`config.mk`:
```
export PLATFORM = ihp-sg13g2
export DESIGN_NAME = num
export DESIGN_NICKNAME = d
export VERILOG_FILES = /design/src/rtl/num_pkg.sv /design/src/rtl/num_digit10.sv /design/src/rtl/num.sv
export SDC_FILE = /design/constraint.sdc
export NUM_CORES = 1
export LEC_CHECK = 0
export ABC_CLOCK_PERIOD_IN_PS = 4400
export BUFFER_PORTS_ARGS = -buffer_cell sg13g2_buf_2
export CAP_MARGIN = 20
export CORE_ASPECT_RATIO = 1.75
export CORE_MARGIN = 24
export CORE_UTILIZATION = 57
export CTS_BUF_LIST = sg13g2_buf_4
export CTS_CLUSTER_DIAMETER = 30
export DETAILED_ROUTE_END_ITERATION = 8
export PLACE_DENSITY_LB_ADDON = 0.08
export SLEW_MARGIN = 10
export SYNTH_ARGS = -nofsm -noshare
export SYNTH_HDL_FRONTEND = slang
export SYNTH_SLANG_ARGS = --single-unit
```
`constraint.sdc`:
```
create_clock -name clk -period 4.4 [get_ports clk]
set_clock_uncertainty 0.1 [all_clocks]
set_input_delay 0.88 -clock clk [delete_from_list [all_inputs] [get_ports clk]]
set_output_delay 0.88 -clock clk [all_outputs]
set_load 0.03 [all_outputs]
```
`src/rtl/num_pkg.sv`:
```
// Shared MIX constants and types for the NUM (character-to-binary) unit.
package num_pkg;
  localparam int CHAR_W     = 6;
  localparam int WORD_CHARS = 5;
  localparam int WORD_W     = CHAR_W * WORD_CHARS;
  localparam int NUM_CHARS  = 10;
  localparam int IN_W       = CHAR_W * NUM_CHARS;
  localparam int ACC_W      = WORD_W + 4;
  localparam int CNT_W      = 4;
  localparam logic [CHAR_W-1:0] DIGIT_BASE = 6'd30;

  typedef enum logic {IDLE, RUN} state_e;
endpackage

```
`src/rtl/num_digit10.sv`:
```
// digit10: maps a 6-bit MIX character code to its decimal digit (code mod 10).
module digit10
  import num_pkg::*;
(
  input  logic [CHAR_W-1:0] code,
  output logic [3:0]        digit
);
  logic [CHAR_W-1:0] rem;
  assign rem   = code % CHAR_W'(10);
  assign digit = rem[3:0];
endmodule

```
`src/rtl/num.sv`:
```
// MIX NUM: folds ten characters (rA:rX) MSB-first into a 30-bit magnitude.
// Define NUM_OVERFLOW_EN to add the sticky ovf output.
module num
  import num_pkg::*;
(
  input  logic              clk,
  input  logic              rst_n,
  input  logic              start,
  input  logic [IN_W-1:0]   in,
  output logic              stop,
  output logic [WORD_W-1:0] out
`ifdef NUM_OVERFLOW_EN
  , output logic            ovf
`endif
);
  state_e             state_q, state_d;
  logic [CNT_W-1:0]   count_q, count_d;
  logic [IN_W-1:0]    shift_q, shift_d;
  logic [WORD_W-1:0]  acc_q, acc_d;
  logic               stop_q, stop_d;
  logic [3:0]         d;
  logic [ACC_W-1:0]   acc_ext, prod;

  digit10 u_digit (.code(shift_q[IN_W-1 -: CHAR_W]), .digit(d));

  // acc*10 + d as shift-add, kept at full width so the wrap is observable
  assign acc_ext = {{(ACC_W-WORD_W){1'b0}}, acc_q};
  assign prod    = (acc_ext << 3) + (acc_ext << 1) + ACC_W'(d);

  always_comb begin
    state_d = state_q;
    count_d = count_q;
    shift_d = shift_q;
    acc_d   = acc_q;
    stop_d  = 1'b0;
    if (start) begin
      state_d = RUN;
      count_d = '0;
      shift_d = in;
      acc_d   = '0;
    end else if (state_q == RUN) begin
      acc_d   = prod[WORD_W-1:0];
      shift_d = shift_q << CHAR_W;
      count_d = count_q + 4'd1;
      if (count_q == CNT_W'(NUM_CHARS - 1)) begin
        state_d = IDLE;
        stop_d  = 1'b1;
      end
    end
  end

  always_ff @(posedge clk or negedge rst_n) begin
    if (!rst_n) begin
      state_q <= IDLE;
      count_q <= '0;
      shift_q <= '0;
      acc_q   <= '0;
      stop_q  <= 1'b0;
    end else begin
      state_q <= state_d;
      count_q <= count_d;
      shift_q <= shift_d;
      acc_q   <= acc_d;
      stop_q  <= stop_d;
    end
  end

  assign stop = stop_q;
  assign out  = acc_q;

`ifdef NUM_OVERFLOW_EN
  logic ovf_q, ovf_d;

  always_comb begin
    ovf_d = ovf_q;
    if (start)
      ovf_d = 1'b0;
    else if (state_q == RUN)
      ovf_d = ovf_q | (|prod[ACC_W-1:WORD_W]);
  end

  always_ff @(posedge clk or negedge rst_n) begin
    if (!rst_n) ovf_q <= 1'b0;
    else        ovf_q <= ovf_d;
  end

  assign ovf = ovf_q;
`else
  logic unused_hi;
  assign unused_hi = |prod[ACC_W-1:WORD_W];
`endif
endmodule

```
==> impl_metrics.env, run 1 <==
export IMPL_antenna_cells=0
export IMPL_violations="max-fanout violations"
export IMPL_rows=54
export IMPL_die_area_mm2=0.04265
export IMPL_ctsRootBufferMaster="buf_4"
export IMPL_finalMaxSlewViolations=0
export IMPL_clkTransAtPathRegs_ns=0.05
export IMPL_nNetsFinal=1284
export IMPL_synth_nets=1146
export IMPL_dp_hpwl_um=24800
export IMPL_grt_ovfl_total=0
export IMPL_cts_sinks=96
export IMPL_dr_total_vias=7851
export IMPL_hold_class="reg2reg"
export IMPL_antenna_left=0
export IMPL_outcome="finished with violations"
export IMPL_final_core_util_pct=62.09
export IMPL_firstDrtPassIters=6
export IMPL_max_slew_margin_pct=81.29
export IMPL_syn_inst=1083
export IMPL_reg2reg_depth=14
export IMPL_die_height_um=255.8
export IMPL_multi_input_area_mm2=0.008083
export IMPL_wirelength_um=30220
export IMPL_min_path_cells=2
export IMPL_area_growth_pct=6.851
export IMPL_htree_levels=4
export IMPL_drv_fanout=1
export IMPL_drc=0
export IMPL_ff_latch_area_mm2=0.004703
export IMPL_fin_crit_ns=2.859
export IMPL_grt_use_metal4_pct=0.2833
export IMPL_synth_cell_area_mm2=0.01406
export IMPL_hp_start="shift_q[2]"
export IMPL_final_common_cell="nand2_1"
export IMPL_end_kind="flip-flop"
export IMPL_dr_first_iter_drc_count=674
export IMPL_reg2reg_slack_ns=1.54
export IMPL_use_metal2_pct=26.37
export IMPL_ir_drop_uv=4341
export IMPL_fillers=1396
export IMPL_cp_startpoint="shift_q[59]"
export IMPL_cts_buffers=17
export IMPL_avgSynthCellArea_um2=12.99
export IMPL_cp_arrival_ns=2.93
export IMPL_routed_via_density=6.441
export IMPL_cp_max_fo=8
export IMPL_postCtsHoldBufs=0
export IMPL_r2r_start="shift_q[59]"
export IMPL_cp_required_ns=4.47
export IMPL_final_setup_tns_ns=0
export IMPL_grt_pass1_vias=7391
export IMPL_setup_violations=0
export IMPL_port_buffer_count=93
export IMPL_cts_path_max_buffers=2
export IMPL_start_util_pct=58.11
export IMPL_finalInstanceArea_mm2=0.01503
export IMPL_cts_setup_buffers=0
export IMPL_rr_endpoint="out[28]"
export IMPL_cts_repair_resized=0
export IMPL_cp_start_kind="flip-flop"
export IMPL_rsz0062_at_grt="no"
export IMPL_pin_count=94
export IMPL_powerDensity_mw_per_mm2=217.6
export IMPL_finalHoldViolCount=0
export IMPL_max_freq_mhz=349.8
export IMPL_timing_worst_setup_path_type="reg2reg"
export IMPL_antenna_found_initial=0
export IMPL_taps=0
export IMPL_finalCritPeriodShare_pct=64.97
export IMPL_grt_max_degree=17
export IMPL_ys_ff_latch=96
export IMPL_ys_flop_type="dfrbpq_1"
export IMPL_grt_pass1_wl_um=47670
export IMPL_cts_tree="done"
export IMPL_leakagePower_nw=625.8
export IMPL_metal3_usage_pct=13.05
export IMPL_synth_seq_area_share_pct=33.44
export IMPL_track_usage_pct=9.527
export IMPL_min_to="shift_q[2]"
export IMPL_globalplace_congestion=0.5299
export IMPL_tightest_slew_ns=0.4692
export IMPL_place_area_mm2=0.01478
export IMPL_post_drt_wl_per_cell_um=24.79
export IMPL_maxCapViolations=0
export IMPL_ys_warn_count=1
export IMPL_final_layout_size_suffix_gt1_share_pct=10.75
export IMPL_layout_common_cells="nand2_1 (135), o21ai_1 (131), buf_1 (124)"
export IMPL_busiest_layer="Metal2"
export IMPL_yosysUniqueCellTypes=41
export IMPL_core_mm2=0.02420
export IMPL_die_w_um=166.7
export IMPL_clk_latency_ns=0.29
==> worst max-delay path: stages, from the launching register on <==
cell,delay [ns]
dfrbpq_1,0.20
buf_1,0.17
nor2_2,0.10
a22oi_1,0.18
a21o_2,0.16
nand4_1,0.21
mux2_2,0.22
a221oi_1,0.41
o21ai_1,0.22
nand4_1,0.12
nand4_1,0.17
a21oi_2,0.10
o21ai_1,0.11
mux2_1,0.16
nand4_1,0.10
==> worst max path at each step <==
stage / endpoint / slack (ns) / depth (start not counted)
finish: out[28] / 1.54 / 14
global route: out[28] / 1.22 / 14
CTS: out[28] / 1.57 / 14
detailed placement: out[28] / 1.61 / 14
global placement: out[28] / 1.70 / 14
floorplan: out[28] / 2.12 / 16
==> per-stage QoR <==
stage	power (mW)	worst slack [ns]	std cells	hold WS, ns
after global placement	2.933	1.701	1202	0.1794
after CTS	3.272	1.567	1219	0.1999
final	3.270	1.541	1219	0.1966
after global routing	3.481	1.215	1219	0.2110
after detailed placement	2.940	1.606	1202	0.1853
after floorplan	2.593	2.122	1083	0.1703
==> metal layers <==
layer	routed length, um	vias up
Metal1	-	4027
Metal2	16220	3530
Metal3	12170	286
Metal4	1806	8
Metal5	11	-
==> power by group <==
| group | internal (mW) | switching [mW] |
|---|---|---|
| logic | 0.559 | 0.914 |
| registers | 1.36 | 0.105 |
| clock network | 0.141 | 0.190 |
| total | 2.06 | 1.21 |
==> cells in the mapped netlist, types with 16 or more instances <==
master	number	area (um2)
and2_1	70	635.0
a22oi_1	21	227.8
xnor2_1	48	696.7
nor2b_1	17	154.2
nand4_1	17	185.1
a21oi_1	117	1061
buf_1	76	551.6
nand2_1	135	979.8
nor3_1	31	281.2
o21ai_1	131	1188
dfrbpq_1	96	4703
inv_1	40	217.7
nor2_1	85	616.9
a221oi_1	16	232.2
nand2b_1	26	235.9
nand3_1	40	362.9
xor2_1	21	304.8
==> cells by family after synthesis <==
logic type,synth area share (%)
and+or+nand+nor,28.42
buffers and inverters,9.083
muxes,1.174
xor gates and xnor gates,7.122
DFF,33.44
AOI/OAI and AO/OA,20.75
==> flip-flops by register name, indices dropped and copies added, names as in the netlist <==
signal,count
shift_q,60
out,30
count_q,4
state_q,1
stop,1
==> cell type report <==
class                      count  share of cell area [%]
multi-input combinational    845                   53.79
sequential                    96                   31.30
timing repair buffer         217                   11.60
inverter                      44                   1.666
clock buffer                  17                   1.642
Power figures use the tool's default switching activity.
==> inputs of run 2 (changes only) <==
- ABC_CLOCK_PERIOD_IN_PS: 4400 -> 2850
- clock period: 4.4 -> 2.85 ns (I/O delays scaled with it)
==> run 2 against run 1 <==
The flow still finishes with violations (max-fanout violations). Final area grew 0.24%. Largest power group unchanged. Setup slack lost 1.3 ns. Fmax grew 9.4%. Sequential cell count is the same. Count of clock-buffer cells in the layout is the same. Non-clock buffer count grew 2. Via count grew 0.45%. Register-to-register slack lost 1.3 ns. Sequential power grew 56%. Critical endpoint is now out[13].
==> impl_metrics.env, run 2 (synthesis results as in run 1) <==
export IMPL_outcome="finished with violations"
export IMPL_violations="max-fanout violations"
export IMPL_postCtsHoldBufs=0
export IMPL_finalMaxSlewViolations=0
export IMPL_rsz0062_at_grt="no"
export IMPL_rr_endpoint="out[13]"
export IMPL_multi_input_area_mm2=0.008083
export IMPL_antenna_found_initial=0
export IMPL_htree_levels=4
export IMPL_ctsRootBufferMaster="buf_4"
export IMPL_timing_hold_ws_ns=0.2004
export IMPL_area_growth_pct=7.108
export IMPL_fillers=1444
export IMPL_leakagePower_nw=615.8
export IMPL_port_buffer_count=93
export IMPL_antenna_left=0
export IMPL_nNetsFinal=1286
export IMPL_end_kind="flip-flop"
export IMPL_cts_repair_resized=0
export IMPL_antenna_cells=0
export IMPL_grt_max_degree=17
export IMPL_cp_start_kind="flip-flop"
export IMPL_dr_total_vias=7886
export IMPL_layout_common_cells="nand2_1 (135), o21ai_1 (131), buf_1 (120)"
export IMPL_cp_required_ns=2.93
export IMPL_final_layout_size_suffix_gt1_share_pct=11.22
export IMPL_fin_crit_ns=2.613
export IMPL_clkTransAtPathRegs_ns=0.05
export IMPL_finalInstanceArea_mm2=0.01506
export IMPL_cp_max_fo=8
export IMPL_timing_worst_setup_path_type="reg2reg"
export IMPL_ff_latch_area_mm2=0.004703
export IMPL_die_height_um=255.8
export IMPL_grt_pass1_wl_um=47760
export IMPL_post_drt_wl_per_cell_um=25.50
export IMPL_min_path_cells=2
export IMPL_largest_register="shift_q"
export IMPL_grt_pass1_vias=7373
export IMPL_max_slew_margin_pct=85.85
export IMPL_core_mm2=0.02420
export IMPL_tightest_slew_ns=0.3548
export IMPL_hp_start="shift_q[0]"
export IMPL_pin_count=94
export IMPL_finalHoldViolCount=0
export IMPL_clk_latency_ns=0.30
export IMPL_cts_setup_buffers=0
export IMPL_reg2reg_depth=13
export IMPL_max_freq_mhz=382.7
export IMPL_drc=0
export IMPL_powerDensity_mw_per_mm2=336.6
export IMPL_maxCapViolations=0
export IMPL_cts_tree="done"
export IMPL_finalCritPeriodShare_pct=91.69
export IMPL_min_to="shift_q[0]"
export IMPL_place_area_mm2=0.01482
export IMPL_start_util_pct=58.11
export IMPL_firstDrtPassIters=5
export IMPL_die_area_mm2=0.04265
export IMPL_track_usage_pct=9.673
export IMPL_hold_class="reg2reg"
export IMPL_grt_ovfl_total=0
export IMPL_dp_hpwl_um=25160
export IMPL_cts_sinks=96
export IMPL_routed_via_density=6.459
export IMPL_cts_buffers=17
export IMPL_cts_path_max_buffers=2
export IMPL_dr_first_iter_drc_count=649
export IMPL_cp_arrival_ns=2.69
export IMPL_r2r_start="shift_q[59]"
export IMPL_die_w_um=166.7
export IMPL_largest_register_ffs=60
export IMPL_final_setup_tns_ns=0
export IMPL_setup_violations=0
export IMPL_drv_fanout=1
export IMPL_ir_drop_uv=5641
export IMPL_wirelength_um=31140
export IMPL_rows=54
export IMPL_reg2reg_slack_ns=0.24
export IMPL_final_common_cell="nand2_1"
export IMPL_taps=0
export IMPL_globalplace_congestion=0.5328
export IMPL_final_core_util_pct=62.24
[run 2: cell types whose count changed in the layout (fill, tap and decap cells not counted)]
cell   previous run  this run
buf_1           124       120
buf_2            93        97
buf_4            17        19
[run 2: worst max path at each step]
stage	startpoint	to	depth (start not counted)
2_1_floorplan	shift_q[57]	out[28]	16
3_3_place_gp	shift_q[59]	out[28]	13
3_5_place_dp	shift_q[57]	out[28]	13
4_1_cts	shift_q[59]	out[13]	13
5_1_grt	shift_q[59]	out[28]	13
6_report	shift_q[59]	out[13]	13
[run 2: layer usage]
metal	vias up	share of wire, %	track usage, %	wire length, um
Metal4	2	5.4	0.2519	1689
Metal2	3597	55	26.91	17010
Metal3	265	40	13.18	12430
Metal5	-	0.029	0	9
Metal1	4022	-	-	-
[run 2: final cells by class]
type | instances | area share (%)
clock buffers | 17 | 1.638
inverters | 44 | 1.662
multi-input cells | 845 | 53.66
flip-flops and latches | 96 | 31.22
repair buffers | 219 | 11.82
[run 2: metrics by stage]
| stage | setup WS [ns] | instances | power [mW] |
|---|---|---|---|
| 2_1_floorplan | 0.5721 | 1083 | 4.003 |
| 3_3_place_gp | 0.3656 | 1204 | 4.535 |
| 3_5_place_dp | 0.2817 | 1204 | 4.549 |
| 4_1_cts | 0.2915 | 1221 | 5.070 |
| 5_1_grt | 0.01234 | 1221 | 5.375 |
| 6_report | 0.2368 | 1221 | 5.070 |
[run 2: worst max-delay path, stage by stage (launching register included)]
cell and delay, ns:
dfrbpq_1 0.28, nor2_2 0.10, a22oi_1 0.17, a21o_2 0.16, nand4_1 0.21, mux2_2 0.21
nand4_1 0.26, a21oi_2 0.19, a221oi_1 0.13, nor4_2 0.20, a21oi_1 0.13, nor4_2 0.17
nor3_1 0.08, nand3b_1 0.10
[run 2: power by group]
part	switching, mW	internal, mW
Clock	0.307	0.218
Sequential	0.188	2.10
Combinational	1.39	0.865
Total	1.89	3.18
==> inputs of run 3 (changes only) <==
- CORE_MARGIN: 24 -> not set
- HOLD_SLACK_MARGIN: not set -> 0.1
- SYNTH_HIERARCHICAL: not set -> 1
==> run 3 against run 2 <==
The run still ends with max-fanout violations unresolved. Count of clock-buffer cells in the layout did not move. Synthesized cell count shrank 4.4%. Via count shrank 5.0%. Largest power group unchanged. Highest routed layer unchanged.
==> impl_metrics.env, run 3 <==
export IMPL_outcome="finished with violations"
export IMPL_violations="max-fanout violations"
export IMPL_end_kind="flip-flop"
export IMPL_p_clk_share_pct=10.4
export IMPL_cp_required_ns=2.93
export IMPL_drv_fanout=1
export IMPL_pin_count=94
export IMPL_antenna_left=0
export IMPL_finalHoldViolCount=0
export IMPL_slowest_stage="a221oi_1"
export IMPL_antenna_found_initial=0
export IMPL_grt_ovfl_total=0
export IMPL_max_freq_mhz=358.3
export IMPL_clkTransAtPathRegs_ns=0.05
export IMPL_htree_levels=4
export IMPL_yosysUniqueCellTypes=37
export IMPL_die_w_um=152.0
export IMPL_internal_power_mw=3.169
export IMPL_dr_total_vias=7493
export IMPL_synth_cell_area_mm2=0.01366
export IMPL_avgSynthCellArea_um2=13.20
export IMPL_final_layout_size_suffix_gt1_share_pct=11.93
export IMPL_firstDrtPassIters=5
export IMPL_dp_hpwl_um=22700
export IMPL_die_height_um=239.8
export IMPL_start_util_pct=58.46
export IMPL_drc=0
export IMPL_tightest_slew_ns=0.3404
export IMPL_fin_cells=1207
export IMPL_routed_via_density=6.208
export IMPL_synth_largest_area_cell="dfrbpq_1"
export IMPL_max_slew_margin_pct=86.42
export IMPL_rows=53
export IMPL_die_area_mm2=0.03645
export IMPL_powerDensity_mw_per_mm2=328.9
export IMPL_postCtsHoldBufs=0
export IMPL_maxCapViolations=0
export IMPL_largest_register_ffs=60
export IMPL_track_usage_pct=10.43
export IMPL_final_setup_tns_ns=0
export IMPL_fin_crit_ns=2.791
export IMPL_clk_latency_ns=0.30
export IMPL_power_switching_mw=1.729
export IMPL_synth_nets=1098
export IMPL_synth_top_area_share_pct=34.43
export IMPL_cts_sinks=96
export IMPL_synthTopCellsByCount="o21ai_1 (142), nand2_1 (129), a21oi_1 (122)"
export IMPL_grt_max_degree=17
export IMPL_crit_top_cell="o21ai_1"
export IMPL_core_mm2=0.02337
export IMPL_largest_register="shift_q"
export IMPL_grt_pass1_vias=7222
export IMPL_post_drt_wl_per_cell_um=23.39
export IMPL_finalMaxSlewViolations=0
export IMPL_cp_arrival_ns=2.87
export IMPL_synth_area_top_cells="dfrbpq_1 (34%), o21ai_1 (9.4%), a21oi_1 (8.1%), nand2_1 (6.9%), xnor2_1 (5.3%)"
export IMPL_cp_start_kind="flip-flop"
export IMPL_ys_warn_count=4
export IMPL_hold_class="reg2reg"
export IMPL_wl_metal3_um=11070
export IMPL_grt_pass1_wl_um=44650
export IMPL_timing_worst_setup_path_type="reg2reg"
export IMPL_combPwrFrac_pct=43.1
export IMPL_nNetsFinal=1272
export IMPL_ys_ff_latch=96
export IMPL_dp_cells=1174
export IMPL_dr_first_iter_drc_count=559
export IMPL_max_stage_delay_ns=0.29
export IMPL_cp_max_fo=5
export IMPL_cts_buffers=17
export IMPL_antenna_cells=0
export IMPL_final_common_cell="buf_1"
export IMPL_layout_common_cells="buf_1 (143), o21ai_1 (142), nand2_1 (128)"
export IMPL_wirelength_um=28240
export IMPL_ctsRootBufferMaster="buf_4"
export IMPL_p_sw_share_pct=35.29
export IMPL_taps=0
export IMPL_finalCritPeriodShare_pct=97.92
export IMPL_crit_chain="or2_2 > nor2_2 > o21ai_1 > a22oi_1 > buf_2 > or3_2 > a22oi_1 > nor2b_1 > o21ai_1 > and3_1 > o21ai_1 > a221oi_1 > nand2_1 > a221oi_1 > o21ai_1 > buf_2 > and3_1 > or3_1"
export IMPL_ir_drop_uv=8437
export IMPL_area_growth_pct=9.018
export IMPL_yosysMostFrequentCell="o21ai_1"
export IMPL_ys_flop_type="dfrbpq_1"
export IMPL_syn_inst=1035
export IMPL_cts_path_max_buffers=2
export IMPL_leakagePower_nw=579.3
export IMPL_cts_tree="done"
export IMPL_globalplace_congestion=0.5397
export IMPL_wl_metal2_um=15360
export IMPL_rsz0062_at_grt="yes"
export IMPL_port_buffer_count=93
export IMPL_synth_seq_area_share_pct=34.43
export IMPL_dr_wl_metal4_um=1802
export IMPL_setup_violations=0
export IMPL_pwr_share_seq_pct=46.5
==> run 3: cell count changes after synthesis, sizes merged, moves of 8 or more <==
cell,change
nand3,-18
nor3,-16
nor2,+12
inv,-11
o21ai,+11
a22oi,-9
nand2,-8
nor4,-8
==> run 3: repair_timing <==
action	4_1_cts	5_1_grt
setup endpoints to repair	1	9
resized for setup	0	14
pin swaps	1	20
setup buffers	1	15
==> run 3: cell families (layout without fill, tap and decap cells) <==
group                  after synthesis  in the layout  share of synthesized area [%]
AO/OA/AOI/OAI                      303            303                          21.25
AND/OR/NAND/NOR                    429            429                          26.42
buffers and inverters              125            297                          8.899
XOR/XNOR                            72             72                          7.651
multiplexers                        10             10                          1.355
flip-flops                          96             96                          34.43
==> run 3: power by group through the flow <==
stage / clock network, mW / registers (mW) / logic (mW)
after global routing: 0.568 / 2.30 / 2.33
final: 0.511 / 2.28 / 2.11
after detailed placement: 0 / 2.30 / 2.08
after CTS: 0.519 / 2.28 / 2.09
after global placement: 0 / 2.30 / 2.06
after floorplan: 0 / 2.32 / 1.60
==> run 3: cell type report <==
type / count / area (um2)
Timing Repair Buffer: 247 / 1981
Clock buffer: 17 / 246.8
Multi-Input combinational cell: 814 / 7771
Sequential cell: 96 / 4710
Fill cell: 1352 / 8475
Inverter: 33 / 183.3
==> run 3: stage by stage <==
| step | power, mW | cell area, um2 | utilization (%) | hold WS (ns) | worst slack [ns] |
|---|---|---|---|---|---|
| final | 4.898 | 14890 | 63.73 | 0.2031 | 0.05922 |
| after global routing | 5.200 | 14890 | 63.73 | 0.2202 | -0.1649 |
| after CTS | 4.885 | 14740 | 63.07 | 0.2047 | 0.04208 |
| after detailed placement | 4.374 | 14480 | 61.98 | 0.1907 | 0.01110 |
| after global placement | 4.361 | 14480 | 61.98 | 0.1857 | 0.1219 |
| after floorplan | 3.919 | 13660 | - | 0.1758 | 0.06336 |
==> run 3: worst max-delay path: cells and delay by family (launching register included) <==
kind	cells	cell delay, ns
compound gates	8	1.22
buf+inv	2	0.26
flops	1	0.21
simple gates	8	0.90
==> run 3: final timing paths <==
kind                              from  slack [ns]           to  depth (start not counted)
max                        shift_q[55]        0.06      out[26]                         18
min                         shift_q[1]        0.20   shift_q[1]                          2
max reg2reg                shift_q[55]        0.06      out[26]                         18
min reg2reg                 shift_q[1]        0.20   shift_q[1]                          2
max in group asynchronous        rst_n        1.50  shift_q[23]                          4
min in group asynchronous        rst_n        0.43   shift_q[1]                          1
==> run 3: routing by layer <==
layer / vias to the layer above / global-route usage [%] / share of wire, %
Metal5: - / 0 / 0.018
Metal4: 2 / 0.2613 / 6.4
Metal3: 261 / 14.10 / 39
Metal2: 3336 / 29.28 / 54
Metal1: 3894 / - / -
